File: src/rtl/rtc_alarm_bank_pkg.sv
`default_nettype none
// ============================================================================
// Module : rtc_alarm_pkg
// Brief  : Shared types for the RTC alarm bank: scan states, mask bit
//          positions and the stored alarm entry.
// Rev    : 1.0
// ============================================================================
package rtc_alarm_pkg;

    // Entry value fields are sized for the widest supported TIME_W (16).
    localparam int MAX_TIME_W = 16;

    localparam int MASK_SEC  = 0;
    localparam int MASK_MIN  = 1;
    localparam int MASK_HOUR = 2;
    localparam int MASK_DAY  = 3;

    typedef enum logic [1:0] {
        IDLE = 2'd0,
        SCAN = 2'd1,
        DONE = 2'd2
    } scan_state_t;

    typedef struct packed {
        logic [MAX_TIME_W-1:0] sec;
        logic [MAX_TIME_W-1:0] min;
        logic [MAX_TIME_W-1:0] hour;
        logic [MAX_TIME_W-1:0] day;
        logic [3:0]            mask;
        logic                  repeat_en;
        logic                  irq_en;
    } alarm_entry_t;

endpackage
`default_nettype wire

File: src/rtl/rtc_alarm_bank_match.sv
`default_nettype none
// ============================================================================
// Module : rtc_alarm_match
// Brief  : Shared combinational comparator: hit when every enabled field of
//          the selected entry equals the snapshot (an empty mask never hits).
//          Day compare exists only with RTC_ALARM_DAY_MATCH_EN.
// Rev    : 1.0
// ============================================================================
module rtc_alarm_match
    import rtc_alarm_pkg::*;
#(
    parameter int TIME_W = 8
) (
    input  alarm_entry_t      entry,
    input  logic [TIME_W-1:0] snap_sec,
    input  logic [TIME_W-1:0] snap_min,
    input  logic [TIME_W-1:0] snap_hour,
`ifdef RTC_ALARM_DAY_MATCH_EN
    input  logic [TIME_W-1:0] snap_day,
`endif
    output logic              hit
);

    logic [3:0] w_eq;
    logic [3:0] w_mask;
    logic       w_unused_ctrl;

    assign w_eq[MASK_SEC]  = (entry.sec  == MAX_TIME_W'(snap_sec));
    assign w_eq[MASK_MIN]  = (entry.min  == MAX_TIME_W'(snap_min));
    assign w_eq[MASK_HOUR] = (entry.hour == MAX_TIME_W'(snap_hour));

`ifdef RTC_ALARM_DAY_MATCH_EN
    assign w_eq[MASK_DAY]  = (entry.day == MAX_TIME_W'(snap_day));
    assign w_mask          = entry.mask;
`else
    logic w_unused_day;
    assign w_eq[MASK_DAY]  = 1'b0;
    assign w_mask          = {1'b0, entry.mask[MASK_HOUR:MASK_SEC]};
    assign w_unused_day    = ^{entry.day, entry.mask[MASK_DAY]};
`endif

    assign w_unused_ctrl = ^{entry.repeat_en, entry.irq_en};

    assign hit = (|w_mask) && (&(w_eq | ~w_mask));

endmodule
`default_nettype wire

File: src/rtl/rtc_alarm_bank.sv
`default_nettype none
// ============================================================================
// Module : rtc_alarm_bank
// Brief  : NUM_ALARMS-channel alarm engine; each sec_tick snapshots the time
//          and scans every alarm through one shared comparator, raising sticky
//          flags and an aggregated interrupt. Optional day match is enabled by
//          defining RTC_ALARM_DAY_MATCH_EN.
// Rev    : 1.0
// ============================================================================
module rtc_alarm_bank
    import rtc_alarm_pkg::*;
#(
    parameter int NUM_ALARMS = 4,
    parameter int TIME_W     = 8,
    parameter int IDX_W      = (NUM_ALARMS > 1) ? $clog2(NUM_ALARMS) : 1
) (
    input  logic                  pclk,
    input  logic                  presetn,
    input  logic                  sec_tick,
    input  logic [TIME_W-1:0]     time_sec,
    input  logic [TIME_W-1:0]     time_min,
    input  logic [TIME_W-1:0]     time_hour,
    input  logic [TIME_W-1:0]     time_day,
    input  logic                  cfg_wr,
    input  logic [IDX_W-1:0]      cfg_idx,
    input  logic [TIME_W-1:0]     cfg_sec,
    input  logic [TIME_W-1:0]     cfg_min,
    input  logic [TIME_W-1:0]     cfg_hour,
    input  logic [TIME_W-1:0]     cfg_day,
    input  logic [3:0]            cfg_mask,
    input  logic                  cfg_repeat,
    input  logic                  cfg_arm,
    input  logic                  cfg_irq_en,
    input  logic [NUM_ALARMS-1:0] clr_flags,
    input  logic                  clr_overrun,
    output logic [NUM_ALARMS-1:0] alarm_flag,
    output logic [NUM_ALARMS-1:0] alarm_armed,
    output logic                  alarm_irq,
    output logic                  busy,
    output logic                  scan_done,
    output logic                  scan_overrun
);

    localparam logic [IDX_W-1:0] C_LAST_IDX = IDX_W'(NUM_ALARMS - 1);

    scan_state_t           r_state;
    logic [IDX_W-1:0]      r_idx;
    logic [TIME_W-1:0]     r_snap_sec;
    logic [TIME_W-1:0]     r_snap_min;
    logic [TIME_W-1:0]     r_snap_hour;
`ifdef RTC_ALARM_DAY_MATCH_EN
    logic [TIME_W-1:0]     r_snap_day;
`else
    logic                  w_unused_day;
    assign w_unused_day = ^{cfg_day, time_day};
`endif
    alarm_entry_t          r_entry [NUM_ALARMS];

    alarm_entry_t          w_new_entry;
    alarm_entry_t          w_sel_entry;
    logic [NUM_ALARMS-1:0] w_wr_sel;
    logic [NUM_ALARMS-1:0] w_irq_en;
    logic [NUM_ALARMS-1:0] w_fire_vec;
    logic [NUM_ALARMS-1:0] w_disarm;
    logic [NUM_ALARMS-1:0] w_flag_nxt;
    logic [NUM_ALARMS-1:0] w_armed_nxt;
    logic                  w_hit;
    logic                  w_fire;

    always_comb begin
        w_new_entry           = '0;
        w_new_entry.sec       = MAX_TIME_W'(cfg_sec);
        w_new_entry.min       = MAX_TIME_W'(cfg_min);
        w_new_entry.hour      = MAX_TIME_W'(cfg_hour);
        w_new_entry.mask      = cfg_mask;
        w_new_entry.repeat_en = cfg_repeat;
        w_new_entry.irq_en    = cfg_irq_en;
`ifdef RTC_ALARM_DAY_MATCH_EN
        w_new_entry.day       = MAX_TIME_W'(cfg_day);
`else
        w_new_entry.mask[MASK_DAY] = 1'b0;
`endif
    end

    for (genvar gi = 0; gi < NUM_ALARMS; gi++) begin : g_chan
        assign w_wr_sel[gi] = cfg_wr && (cfg_idx == IDX_W'(gi));
        assign w_irq_en[gi] = r_entry[gi].irq_en;
    end

    assign w_sel_entry = r_entry[r_idx];

    rtc_alarm_match #(
        .TIME_W    (TIME_W)
    ) u_match (
        .entry     (w_sel_entry),
        .snap_sec  (r_snap_sec),
        .snap_min  (r_snap_min),
        .snap_hour (r_snap_hour),
`ifdef RTC_ALARM_DAY_MATCH_EN
        .snap_day  (r_snap_day),
`endif
        .hit       (w_hit)
    );

    assign w_fire = (r_state == SCAN) && alarm_armed[r_idx] && w_hit;

    // A config write to a channel overrides both its flag set and one-shot disarm.
    always_comb begin
        w_fire_vec = '0;
        if (w_fire) begin
            w_fire_vec[r_idx] = 1'b1;
        end
        w_disarm    = w_fire_vec & ~{NUM_ALARMS{w_sel_entry.repeat_en}};
        w_flag_nxt  = ((alarm_flag & ~clr_flags) | w_fire_vec) & ~w_wr_sel;
        w_armed_nxt = (alarm_armed & ~w_disarm & ~w_wr_sel) |
                      (w_wr_sel & {NUM_ALARMS{cfg_arm}});
    end

    always_ff @(posedge pclk or negedge presetn) begin
        if (!presetn) begin
            for (int i = 0; i < NUM_ALARMS; i++) begin
                r_entry[i] <= '0;
            end
            alarm_flag  <= '0;
            alarm_armed <= '0;
            alarm_irq   <= 1'b0;
        end else begin
            for (int i = 0; i < NUM_ALARMS; i++) begin
                if (w_wr_sel[i]) begin
                    r_entry[i] <= w_new_entry;
                end
            end
            alarm_flag  <= w_flag_nxt;
            alarm_armed <= w_armed_nxt;
            alarm_irq   <= |(alarm_flag & w_irq_en);
        end
    end

    always_ff @(posedge pclk or negedge presetn) begin
        if (!presetn) begin
            r_state      <= IDLE;
            r_idx        <= '0;
            r_snap_sec   <= '0;
            r_snap_min   <= '0;
            r_snap_hour  <= '0;
`ifdef RTC_ALARM_DAY_MATCH_EN
            r_snap_day   <= '0;
`endif
            busy         <= 1'b0;
            scan_done    <= 1'b0;
            scan_overrun <= 1'b0;
        end else begin
            scan_done <= 1'b0;
            if (sec_tick && (r_state != IDLE)) begin
                scan_overrun <= 1'b1;
            end else if (clr_overrun) begin
                scan_overrun <= 1'b0;
            end
            case (r_state)
                IDLE: begin
                    if (sec_tick) begin
                        r_snap_sec  <= time_sec;
                        r_snap_min  <= time_min;
                        r_snap_hour <= time_hour;
`ifdef RTC_ALARM_DAY_MATCH_EN
                        r_snap_day  <= time_day;
`endif
                        r_idx       <= '0;
                        busy        <= 1'b1;
                        r_state     <= SCAN;
                    end
                end
                SCAN: begin
                    if (r_idx == C_LAST_IDX) begin
                        scan_done <= 1'b1;
                        r_state   <= DONE;
                    end else begin
                        r_idx <= r_idx + IDX_W'(1);
                    end
                end
                DONE: begin
                    busy    <= 1'b0;
                    r_state <= IDLE;
                end
                default: begin
                    busy    <= 1'b0;
                    r_state <= IDLE;
                end
            endcase
        end
    end

endmodule
`default_nettype wire

File: config.mk
export PLATFORM = asap7
export DESIGN_NAME = rtc_alarm_bank
export DESIGN_NICKNAME = d
export VERILOG_FILES = /design/src/rtl/rtc_alarm_bank_pkg.sv /design/src/rtl/rtc_alarm_bank_match.sv /design/src/rtl/rtc_alarm_bank.sv
export SDC_FILE = /design/constraint.sdc
export NUM_CORES = 1
export LEC_CHECK = 0
export BUFFER_PORTS_ARGS = -buffer_cell BUFx2_ASAP7_75t_R
export CORE_MARGIN = 2
export CORE_UTILIZATION = 55
export CORNER = BC
export CTS_CLUSTER_SIZE = 24
export DETAILED_ROUTE_END_ITERATION = 12
export PLACE_DENSITY = 0.77
export SYNTH_ARGS = -nofsm -noshare
export SYNTH_HDL_FRONTEND = slang
export SYNTH_SLANG_ARGS = --single-unit
File: constraint.sdc
# times in ps, capacitances in fF
create_clock -name pclk -period 575 [get_ports pclk]
set_input_delay 28.75 -clock pclk [delete_from_list [all_inputs] [get_ports pclk]]
set_output_delay 28.75 -clock pclk [all_outputs]
set_load 1 [all_outputs]
# [Word-level counts from Yosys, hierarchy flattened]
# Cells that the tools add are included.
[word_totals] regBits=156 latch_bits=0 ram_bits=0 rom_bits=0 in_bits=82 out_inout_bits=12 word_cells=108 memories=0
[classes] add_sub_neg=1 multipliers=0 div=0 order_cmp=3 n_eq_ne=11 shift=0 muxes=20 bitwise=17 reduce_logical=21
[op_table] operator="binary-select mux 70 bit (select 2 bit)" n=1
[op_table] operator="2-to-1 mux 70 bit" n=2
[op_table] operator="== test 16 x 8 -> 1 bit" n=3
[op_table] operator="bitwise AND 4 bit" n=7
[op_table] operator="NOT 4 bit" n=4
[op_table] operator="logical AND 1 bit" n=9
[op_table] operator="2-to-1 mux 2 bit" n=4
[op_table] operator="bitwise OR 4 bit" n=2
[op_table] operator="one-hot mux 2 bit (2 select lines)" n=2
[op_table] operator="2-to-1 mux 1 bit" n=7
[op_table] operator="== test 2 bit (second input constant)" n=3
[op_table] operator="AND reduction 2 bit" n=3
[op_table] operator="nonzero test 2 bit" n=3
[op_table] operator="== test 2 x 1 -> 1 bit (second input constant)" n=2
[op_table] operator="zero test 2 bit" n=2
[op_table] operator="2-to-1 mux 4 bit" n=1
[op_table] operator="!= test 2 bit (second input constant)" n=2
[op_table] operator="NOT 3 -> 4 bit" n=1
[op_table] operator="bitwise OR 3 x 4 -> 4 bit" n=1
[op_table] operator="AND reduction 4 bit" n=1
[op_table] operator="OR reduction 4 bit" n=1
[op_table] operator="greater-or-equal comparator 3 bit (second input constant)" n=1
[op_table] operator="< comparator 2 x 3 -> 1 bit (second input constant)" n=1
[op_table] operator="NOT 2 -> 3 bit" n=1
[op_table] operator="9 further kinds" n=9

# [Logic depth before layout (Yosys ltp)]
# Gate-level depths: netlist of the first run.
[logic_depth] depth_word=15 depth_mapped=10 mapped_depth_nobuf=8

# [Cells and area by module]
# A second synthesis of the first run with hierarchy kept.
[unflattened] cells_unflattened=842 hier_area_um2=119.600
[by_module_without_submodules] module="rtc_alarm_bank" n_inst=1 cells_per_inst=797 area_per_inst_um2=113.753 seq_area_each_um2=59.136
[by_module_without_submodules] module="rtc_alarm_match" n_inst=1 cells_per_inst=45 area_per_inst_um2=5.847 seq_area_each_um2=0.000

# [Worst setup path after synthesis of the first run]
# OpenSTA, ideal clock, no wires.
[synth_path] path_kind="register to register" start="register r_idx[0]" end="register alarm_flag[0]" t_arrival_ps=223.2 slack_ps=336.6 stages_incl_launch_ff=11 n_path_buf=2 synth_period_minus_slack_ps=238.4 cell_sequence="DFFASRHQNx1 > BUFx12f > BUFx12f > NAND2x1 > OA21x2 > AO21x2 > XOR2x1 > AND4x1 > AOI21x1 > OR4x1 > OAI21x1"
[synth_between] elab_chain_len=12 elab_cells_between_ends=24 cone_classes="2 x order compare; 3 x eq/ne; 8 x mux; 5 x bitwise; 6 x reduce/logical"
[synth_lines] item="start, declared" line="rtc_alarm_bank.sv:47" rtl="logic [IDX_W-1:0] r_idx;"
[synth_lines] item="start signal, assigned" line="rtc_alarm_bank.sv:178" rtl="r_idx <= r_idx + IDX_W'(1);"
[synth_lines] item="NOT 2 -> 3 bit (not written as such)" line="rtc_alarm_bank.sv:90" rtl="assign w_sel_entry = r_entry[r_idx];"
[synth_lines] item="binary-select mux 70 bit (select 2 bit)" line="rtc_alarm_bank.sv:90"
[synth_lines] item="2-to-1 mux 70 bit (not written as such) (2 in series)" line="rtc_alarm_bank.sv:90"
[synth_lines] item="== test 16 x 8 -> 1 bit (tied with other cells)" line="rtc_alarm_bank_match.sv:28" rtl="assign w_eq[MASK_SEC] = (entry.sec == MAX_TIME_W'(snap_sec));"
[synth_lines] item="bitwise OR 3 x 4 -> 4 bit" line="rtc_alarm_bank_match.sv:44" rtl="assign hit = (|w_mask) && (&(w_eq | ~w_mask));"
[synth_lines] item="AND reduction 4 bit" line="rtc_alarm_bank_match.sv:44"
[synth_lines] item="logical AND 1 bit" line="rtc_alarm_bank_match.sv:44"
[synth_lines] item="logical AND 1 bit" line="rtc_alarm_bank.sv:105" rtl="assign w_fire = (r_state == SCAN) && alarm_armed[r_idx] && w_hit;"
[synth_lines] item="2-to-1 mux 4 bit *" line="rtc_alarm_bank.sv:110" rtl="if (w_fire) begin"
[synth_lines] item="bitwise OR 4 bit *" line="rtc_alarm_bank.sv:114" rtl="w_flag_nxt = ((alarm_flag & ~clr_flags) | w_fire_vec) & ~w_wr_sel;"
[synth_lines] item="bitwise AND 4 bit *" line="rtc_alarm_bank.sv:114"
[synth_lines] item="via w_flag_nxt[0]" line="rtc_alarm_bank.sv:65" rtl="logic [NUM_ALARMS-1:0] w_flag_nxt;"
[synth_lines] item="end signal, assigned" line="rtc_alarm_bank.sv:133" rtl="alarm_flag <= w_flag_nxt;"
[synth_lines] item="end, declared" line="rtc_alarm_bank.sv:36" rtl="output logic [NUM_ALARMS-1:0] alarm_flag,"
# The timed path passes the listed nets; every way through them passes the cells marked *. The select of a mux whose other input is x is not followed.
# A chain may end at the register's enable or synchronous reset.

# [Worst setup path in the final report of the first run]
# Ends and elaborated chain as after synthesis.

==> results of run 1 <==
## cells in the mapped netlist
| master | n |
|---|---|
| INVx1 | 79 |
| TIEHIx1 | 1 |
| BUFx6f | 1 |
| OA211x2 | 30 |
| BUFx3 | 6 |
| OR3x1 | 6 |
| AOI21x1 | 6 |
| OR2x2 | 4 |
| BUFx2 | 37 |
| AND3x2 | 1 |
| OR4x1 | 7 |
| OAI21x1 | 3 |
| XOR2x1 | 24 |
| AO21x1 | 170 |
| AO221x1 | 1 |
| OAI22x1 | 1 |
| DFFASRHQNx1 | 156 |
| BUFx12f | 7 |
| AO21x2 | 2 |
| AND3x1 | 5 |
| AND2x2 | 59 |
| AND4x1 | 6 |
| NAND2x2 | 1 |
| NOR2x1 | 91 |
| NAND2x1 | 57 |
| OA21x2 | 33 |
| AO22x2 | 2 |
| OR5x1 | 3 |
## flip-flops by register name, summed over array words and instances (netlist names)
signal,cells
r_state,2
busy,1
r_entry,116
r_snap_hour,8
scan_overrun,1
alarm_armed,4
r_snap_min,8
alarm_irq,1
scan_done,1
alarm_flag,4
r_idx,2
r_snap_sec,8
## area by class of cell
cell class	count	area [um^2]
Clock buffer	24	4.520
Multi-Input combinational cell	512	49.15
Inverter	79	3.455
Tap cell	106	3.091
Fill cell	1057	65.23
Sequential cell	156	59.14
Clock inverter	7	0.6415
Tie cell	156	6.823
Timing Repair Buffer	208	15.82
## layer usage
metal / wire length, um / part of all wire
M7: 0 / 0
M6: 0 / 0
M5: 74 / 0.031
M4: 229 / 0.096
M3: 1200 / 0.50
M2: 888 / 0.37
## what timing repair did
item	4_1_cts	5_1_grt
setup buffers	0	0
hold buffers	120	4
hold endpoints to repair	147	55
## cell families after synthesis
family,synth area share
xor gates and xnor gates,0.03590
other,0.0003740
AOI/OAI and AO/OA,0.2016
and+or+nand+nor,0.1825
buffers and inverters,0.07405
DFF,0.5056
## metrics by stage
step	cell area (um^2)	cells
final	142.6	1248
after CTS	141.7	1242
after detailed placement	127.8	1091
after global placement	127.8	1091
after global routing	142.6	1248
after floorplan	123.7	954
## cells in the final DEF, fill, tap and decap left out, drive strengths merged
cell type  Yosys  final
AND2          59     59
AND3           6      6
AND4           6      6
AO21         172    172
AO22           2      2
AO221          1      1
AOI21          6      6
BUF           51    232
DFFASRHQN    156    156
INV           79     86
NAND2         58     58
NOR2          91     91
OA21          33     33
OA211         30     30
OAI21          3      3
OAI22          1      1
OR2            4      4
OR3            6      6
OR4            7      7
OR5            3      3
TIEHI          1    156
XOR2          24     24
## worst max-delay path, stage by stage, from the launching register on
cell	delay [ps]
DFFASRHQNx1	42
BUFx6f	35
OA211x2	58
AO21x2	21
XOR2x1	8
AND4x1	28
AOI21x1	18
OR4x1	36
OAI21x1	12
## where the power goes
group	leakage (nW)	internal (mW)	switching [mW]	total, mW
Clock	4.74	0.225	0.161	0.386
Combinational	45.4	0.404	0.360	0.764
Sequential	17.8	0.473	0.0834	0.557
Total	68.0	1.10	0.604	1.71
## worst paths after layout
path	start	end	slack, ps
max in group asynchronous	presetn	r_snap_sec[0]	429
min in group asynchronous	presetn	r_snap_min[3]	6
setup / recovery	r_idx[0]	alarm_flag[0]	235
setup reg to reg	r_idx[0]	alarm_flag[0]	235
hold / removal	time_min[0]	r_snap_min[0]	3
hold reg to reg	busy	busy	47
==> impl_metrics.json, run 1 <==
{
  "fin_total_pwr_mw": 1.707,
  "num_vias": 8131,
  "clk_path_buf_depth": 2,
  "hold_violations": 0,
  "dieArea_um2": 345.3,
  "drt-total-wl_um": 2392,
  "avgSynthCellArea_um2": 0.1464,
  "clock_skew_ps": 4.498,
  "hold_depth": 4,
  "power_density_nw_per_um2": 11970,
  "grt_overflow": 0,
  "post-route-util": 0.6862,
  "post_cts_resized": 0,
  "cts_tree": "done",
  "row_count": 53,
  "ctsRootBufferMaster": "BUFx4",
  "layout-drive-gt1-share": 0.3266,
  "num_antenna_cells": 0,
  "tns_ps": 0,
  "synth_top_cell_by_area": "DFFASRHQNx1",
  "clock_latency_ps": 64,
  "setup_slack_ps": 235.3,
  "antenna_left": 0,
  "place_ws_ps": 273.8,
  "use_m4": 0.02160,
  "h-tree-depth": 4,
  "grt_pass1_wl_um": 3732,
  "io_pins": 94,
  "finalCritPeriodShare": 0.5907,
  "drv_cap": 0,
  "crit_required_ps": 622,
  "whs_ps": 2.652,
  "hold_class": "in2reg",
  "seq_area_frac_synth": 0.5056,
  "finish.net_count": 1212,
  "setup_violations": 0,
  "worst_pin_slew_ps": 232.7,
  "wl_per_cell_um": 1.917,
  "port_buffers": 76,
  "initialDrtViolationCount": 162,
  "gp_congestion": 0.5574,
  "critPathKind": "reg2reg",
  "initial_core_util": 0.5627,
  "ys_types": 28,
  "max_freq_ghz": 2.944,
  "endpoint_kind": "register",
  "grt-busiest-layer": "M2",
  "core-area_um2": 207.9,
  "worstPathArrival_ps": 387,
  "grt_pass1_vias": 7237,
  "synthTopCellsByArea": "DFFASRHQNx1 (51%), AO21x1 (13%), NOR2x1 (6.8%)",
  "dp_hpwl_um": 1453,
  "syn-cell-area_um2": 117.0,
  "drc": 0,
  "slew_headroom": 0.2728,
  "cts.sinks": 156,
  "clk_pin_slew_ps": 12,
  "grt.m3_usage": 0.1723,
  "grt_max_degree": 120,
  "critPathLaunchType": "register",
  "leakage_nw": 67.98,
  "yosys_register_bits": 156,
  "outcome": "complete, no violations",
  "ir_worst_vdd_uv": 7212,
  "yosys_warnings": 1,
  "via_per_inst": 6.515,
  "synth_top_area_share": 0.5056,
  "cts_buffers": 17,
  "cp_max_fo": 119,
  "period_needed_ps": 339.7,
  "die_w_um": 18.58,
  "area_growth_pct": 21.95,
  "die_y_um": 18.58,
  "drt_pass1_iterations": 4,
  "rsz0062_at_grt": "false",
  "grtUsagem2": 0.1928,
  "synth_cells": 799,
  "grt_usage": 0.08390,
  "slew_violations": 0,
  "r2r_cells": 8
}
Power figures use the tool's default switching activity.
==> inputs of run 2 (changes only) <==
- CORE_UTILIZATION: 55 -> 54
- PLACE_DENSITY: 0.77 -> 0.79
- clock period: 575 -> 280 ps (I/O delays scaled with it)
==> run 2 against run 1 <==
Net effect:
- count of clock-buffer cells in the layout is 2 lower
- routed wire length up 15%
- total power is 120% higher
- largest power group unchanged
- register-to-register slack got worse by 240 ps
- non-clock buffer count increased by 149
- final cell count increased by 12%
- clock power increased by 90%
- worst hold slack worse by 1.4 ps
- critical path depth increased by 4
- the run now ends with setup timing unresolved
==> impl_metrics.json, run 2 (synthesis gave the netlist of run 1 again) <==
{
  "outcome": "finished with violations",
  "violations": "setup timing",
  "clk_pin_slew_ps": 14,
  "initialDrtViolationCount": 283,
  "hp-start": "clr_flags[1]",
  "path_cells": "BUFx10, BUFx12f, BUFx12f, NAND2x1, OA211x2, AO21x1, XOR2x1, AND4x1, AOI21x1, OR4x1, OAI21x1, BUFx3",
  "cts.sinks": 156,
  "leakage_nw": 77.00,
  "clock_latency_ps": 65,
  "power_density_nw_per_um2": 24460,
  "port_buffers": 76,
  "reg2reg_slack_ps": -0.7,
  "gp_congestion": 0.5637,
  "post-route-util": 0.7402,
  "hold_depth": 6,
  "worstPathArrival_ps": 330,
  "cp_common_cell": "BUFx12f",
  "holdPathEnd": "alarm_flag[1]",
  "setup_slack_ps": -0.6875,
  "core-area_um2": 209.4,
  "critPathKind": "reg2reg",
  "wl_per_cell_um": 1.964,
  "m3_length_um": 1377,
  "cp_slowest_cell": "DFFASRHQNx1",
  "setup_violations": 1,
  "worst_pin_slew_ps": 120.1,
  "layout-drive-gt1-share": 0.4074,
  "drt_pass1_iterations": 4,
  "ff_latch_area_um2": 59.14,
  "fillCellCount": 931,
  "endpoint_kind": "register",
  "die_w_um": 18.72,
  "drv_cap": 0,
  "layout_commonest_cell": "BUFx2",
  "slew_violations": 0,
  "max_freq_ghz": 3.563,
  "num_antenna_cells": 0,
  "final_cell_mix": "BUFx2 (323), AO21x1 (166), DFFASRHQNx1 (156), TIEHIx1 (156), NOR2x1 (91)",
  "cts_buffers": 17,
  "grt_overflow": 0,
  "area_growth_pct": 32.52,
  "final_cell_area_um2": 155.0,
  "num_vias": 9140,
  "grt_pass1_vias": 8201,
  "r2r_end": "alarm_flag[0]",
  "crit_required_ps": 329,
  "largest_register_ffs": 116,
  "drt-m2-wl_um": 896,
  "io_pins": 94,
  "hold_class": "in2reg",
  "die_y_um": 18.72,
  "period_needed_ps": 280.7,
  "h-tree-depth": 4,
  "dp_hpwl_um": 1571,
  "dieArea_um2": 350.3,
  "rsz0062_at_grt": "true",
  "grt_usage": 0.08985,
  "initial_core_util": 0.5585,
  "multi_input_area_um2": 49.21,
  "dpl-instance-area_um2": 129.6,
  "finish.net_count": 1361,
  "cts_tree": "done",
  "drc": 0,
  "r2r_cells": 12,
  "finalCritPeriodShare": 1.002,
  "wl_m4_um": 394,
  "grt_max_degree": 77,
  "clock_skew_ps": 4.661,
  "critPathLaunchType": "register",
  "ir_worst_vdd_uv": 13980,
  "cp_max_fo": 6,
  "fin_total_pwr_mw": 3.792,
  "via_per_inst": 6.543,
  "clk_path_buf_depth": 2,
  "top_register": "r_entry",
  "ctsRootBufferMaster": "BUFx4",
  "antenna_left": 0,
  "r2r_start": "r_idx[0]",
  "slowest_delay_ps": 43,
  "grt_pass1_wl_um": 4074,
  "row_count": 53,
  "slew_headroom": 0.6246,
  "hold_violations": 0,
  "drt-total-wl_um": 2744
}
[run 2: changes by cell type in the layout (fill, tap and decap cells not counted), sizes merged]
cell	change
BUF	+147
INV	+2
[run 2: critical path, delay by kind of cell (launching register included)]
| family | cells | cell delay [ps] |
|---|---|---|
| AOI/OAI and AO/OA | 4 | 63 |
| xor gates and xnor gates | 1 | 16 |
| buffers and inverters | 4 | 64 |
| DFF | 1 | 43 |
| and+or+nand+nor | 3 | 72 |
[run 2: what timing repair did]
| item | 4_1_cts | 5_1_grt |
|---|---|---|
| gates resized for setup | 0 | 25 |
| hold buffers | 228 | 18 |
| hold endpoints to repair | 182 | 18 |
| endpoints found under the setup margin | 0 | 3 |
| setup buffers | 0 | 8 |
[run 2: layer usage]
metal,GRT usage,vias up,share of wire
M1,-,3367,-
M2,0.2112,4909,0.33
M3,0.1841,789,0.50
M4,0.02313,75,0.14
M5,0.02020,0,0.028
M6,0,0,0
M7,0,-,0
[run 2: cell type report]
type / count / area share
Timing Repair Buffer: 357 / 0.1846
Tie cell: 156 / 0.04402
Inverter: 79 / 0.02229
Tap cell: 106 / 0.01994
Sequential cell: 156 / 0.3815
Clock inverter: 9 / 0.005079
Multi-Input combinational cell: 512 / 0.3175
Clock buffer: 22 / 0.02512
[run 2: stage by stage]
| step | TNS [ps] | setup slack, ps | std cells | hold WS [ps] |
|---|---|---|---|---|
| floorplan | 0 | 41.64 | 954 | -2.904 |
| global placement | 0 | 20.39 | 1105 | 21.81 |
| detailed placement | 0 | 19.82 | 1105 | 22.28 |
| CTS | 0 | 3.341 | 1364 | -1.939 |
| global route | -14.68 | -7.226 | 1397 | -0.2546 |
| finish | -0.6875 | -0.6875 | 1397 | 1.290 |
[run 2: how the worst max path moves through the flow]
stage / slack [ps] / start / end / cells past startpoint
after global routing: -7 / r_idx[0] / alarm_flag[0] / 12
after floorplan: 42 / r_idx[0] / alarm_flag[0] / 10
after detailed placement: 20 / r_idx[0] / alarm_flag[0] / 10
after global placement: 20 / r_idx[0] / alarm_flag[0] / 10
after CTS: 3 / r_idx[0] / alarm_flag[0] / 11
final: -0.7 / r_idx[0] / alarm_flag[0] / 12
[run 2: power breakdown]
| group | internal [mW] | switching, mW |
|---|---|---|
| sequential | 0.972 | 0.169 |
| combinational | 1.06 | 0.853 |
| clock | 0.400 | 0.334 |
==> inputs of run 3 (changes only) <==
- BUFFER_PORTS_ARGS: -buffer_cell BUFx2_ASAP7_75t_R -> -buffer_cell BUFx4_ASAP7_75t_R
==> run 3 against run 2 <==
Net effect:
- the run now ends clean
- worst hold slack got worse by 0.47 ps
- global-route usage about the same
- clock skew down 0.43 ps
- total power fell by 3.2%
- worst setup slack improved by 9.0 ps
- final cell count down 3.1%
- fmax grew 3.3%
- largest power group unchanged
- register-to-register slack improved by 9 ps
- critical path type unchanged
- die area is the same
==> impl_metrics.json, run 3 (synthesis gave the netlist of run 1 again) <==
{
  "outcome": "complete, no violations",
  "r2r_cells": 11,
  "gp_congestion": 0.5778,
  "grt_pass1_wl_um": 4019,
  "r2r_start": "r_idx[0]",
  "m3_length_um": 1290,
  "wl_per_cell_um": 1.880,
  "critPathKind": "reg2reg",
  "endpoint_kind": "register",
  "ctsRootBufferMaster": "BUFx4",
  "rsz0062_at_grt": "false",
  "tns_ps": 0,
  "drv_cap": 0,
  "critPathLaunchType": "register",
  "wl_m4_um": 288,
  "finish.net_count": 1317,
  "crit_required_ps": 329,
  "initialDrtViolationCount": 288,
  "layout-drive-gt1-share": 0.3838,
  "fillCellCount": 1029,
  "dieArea_um2": 350.3,
  "period_needed_ps": 271.7,
  "cts_buffers": 17,
  "antenna_left": 0,
  "clock_skew_ps": 4.228,
  "die_w_um": 18.72,
  "clock_latency_ps": 63,
  "r2r_end": "alarm_flag[0]",
  "leakage_nw": 75.92,
  "area_growth_pct": 30.64,
  "finalCritPeriodShare": 0.9703,
  "ir_worst_vdd_uv": 9618,
  "largest_register_ffs": 116,
  "num_vias": 8755,
  "cts.sinks": 156,
  "top_register": "r_entry",
  "drt_pass1_iterations": 4,
  "grt_overflow": 0,
  "drc": 0,
  "grt_pass1_vias": 7954,
  "h-tree-depth": 4,
  "worst_pin_slew_ps": 195.7,
  "max_freq_ghz": 3.681,
  "setup_slack_ps": 8.314,
  "final_cell_mix": "BUFx2 (221), AO21x1 (170), DFFASRHQNx1 (156), TIEHIx1 (156), NOR2x1 (91)",
  "clk_pin_slew_ps": 14,
  "port_buffers": 76,
  "core-area_um2": 209.4,
  "hold_violations": 0,
  "slew_headroom": 0.3885,
  "final_cell_area_um2": 152.8,
  "grt_usage": 0.08935,
  "cts_tree": "done",
  "drt-m2-wl_um": 895,
  "dpl-instance-area_um2": 131.9,
  "die_y_um": 18.72,
  "whs_ps": 0.8197,
  "layout_commonest_cell": "BUFx2",
  "io_pins": 94,
  "row_count": 53,
  "initial_core_util": 0.5585,
  "grt_max_degree": 58,
  "worstPathArrival_ps": 321,
  "clk_path_buf_depth": 2,
  "place_ws_ps": 21.05,
  "via_per_inst": 6.466,
  "cp_max_fo": 20,
  "slew_violations": 0,
  "power_density_nw_per_um2": 24030,
  "drt-total-wl_um": 2546,
  "dp_hpwl_um": 1601,
  "reg2reg_slack_ps": 8,
  "num_antenna_cells": 0,
  "hold_class": "in2async",
  "setup_violations": 0
}
[run 3: cell count changes in the layout (fill, tap and decap cells not counted), sizes merged]
cell  before  now
INV       88   83
BUF      379  341
[run 3: worst max-delay path: stages (launching register included)]
cell and delay [ps]:
DFFASRHQNx1 42, BUFx6f 18, BUFx6f 20, NAND2x1 10, OA211x2 20, AO21x1 18, XOR2x1 17, AND4x1 25
AOI21x1 19, OR4x1 35, OAI21x1 11, BUFx2 14
[run 3: cell type report]
cell class,count,area [um^2],share of cell area
sequential,156,59.14,0.3870
multi-input combinational,512,49.15,0.3217
timing repair buffer,313,26.03,0.1703
tie,156,6.823,0.04466
clock buffer,28,4.797,0.03139
inverter,79,3.455,0.02261
tap,106,3.091,0.02023
clock inverter,4,0.3208,0.002099
[run 3: metrics by stage]
step                      cells  total power, mW    util
after detailed placement   1106            2.713  0.6298
final                      1354            3.672  0.7297
after CTS                  1353            3.652  0.7291
after floorplan             954            2.565       -
after global routing       1354            3.775  0.7297
after global placement     1106            2.699  0.6298
[run 3: report_power, final]
group	total [mW]	internal, mW	switching, mW
registers	1.14	0.973	0.165
logic	1.75	0.949	0.804
clock network	0.780	0.467	0.313
[run 3: worst max path at each step]
stage | depth (start not counted) | slack (ps) | startpoint | end
after floorplan | 10 | 42 | r_idx[0] | alarm_flag[0]
final | 11 | 8 | r_idx[0] | alarm_flag[0]
after global routing | 11 | 0.9 | r_idx[0] | alarm_flag[0]
after CTS | 11 | 6 | r_idx[0] | alarm_flag[0]
after global placement | 10 | 23 | r_idx[0] | alarm_flag[0]
after detailed placement | 10 | 21 | r_idx[0] | alarm_flag[0]
[run 3: layer usage]
| layer | share of wire | vias to the layer above | track usage |
|---|---|---|---|
| M1 | - | 3277 | - |
| M2 | 0.35 | 4818 | 0.2086 |
| M3 | 0.51 | 599 | 0.1844 |
| M4 | 0.11 | 61 | 0.02145 |
| M5 | 0.028 | 0 | 0.02159 |
| M6 | 0 | 0 | 0 |
| M7 | 0 | - | 0 |
[run 3: repair_timing]
action | CTS | global route
endpoints found under the setup margin | 0 | 1
resized for setup | 0 | 1
hold buffers | 215 | 0
setup buffers | 0 | 1
endpoints found under the hold margin | 206 | 0
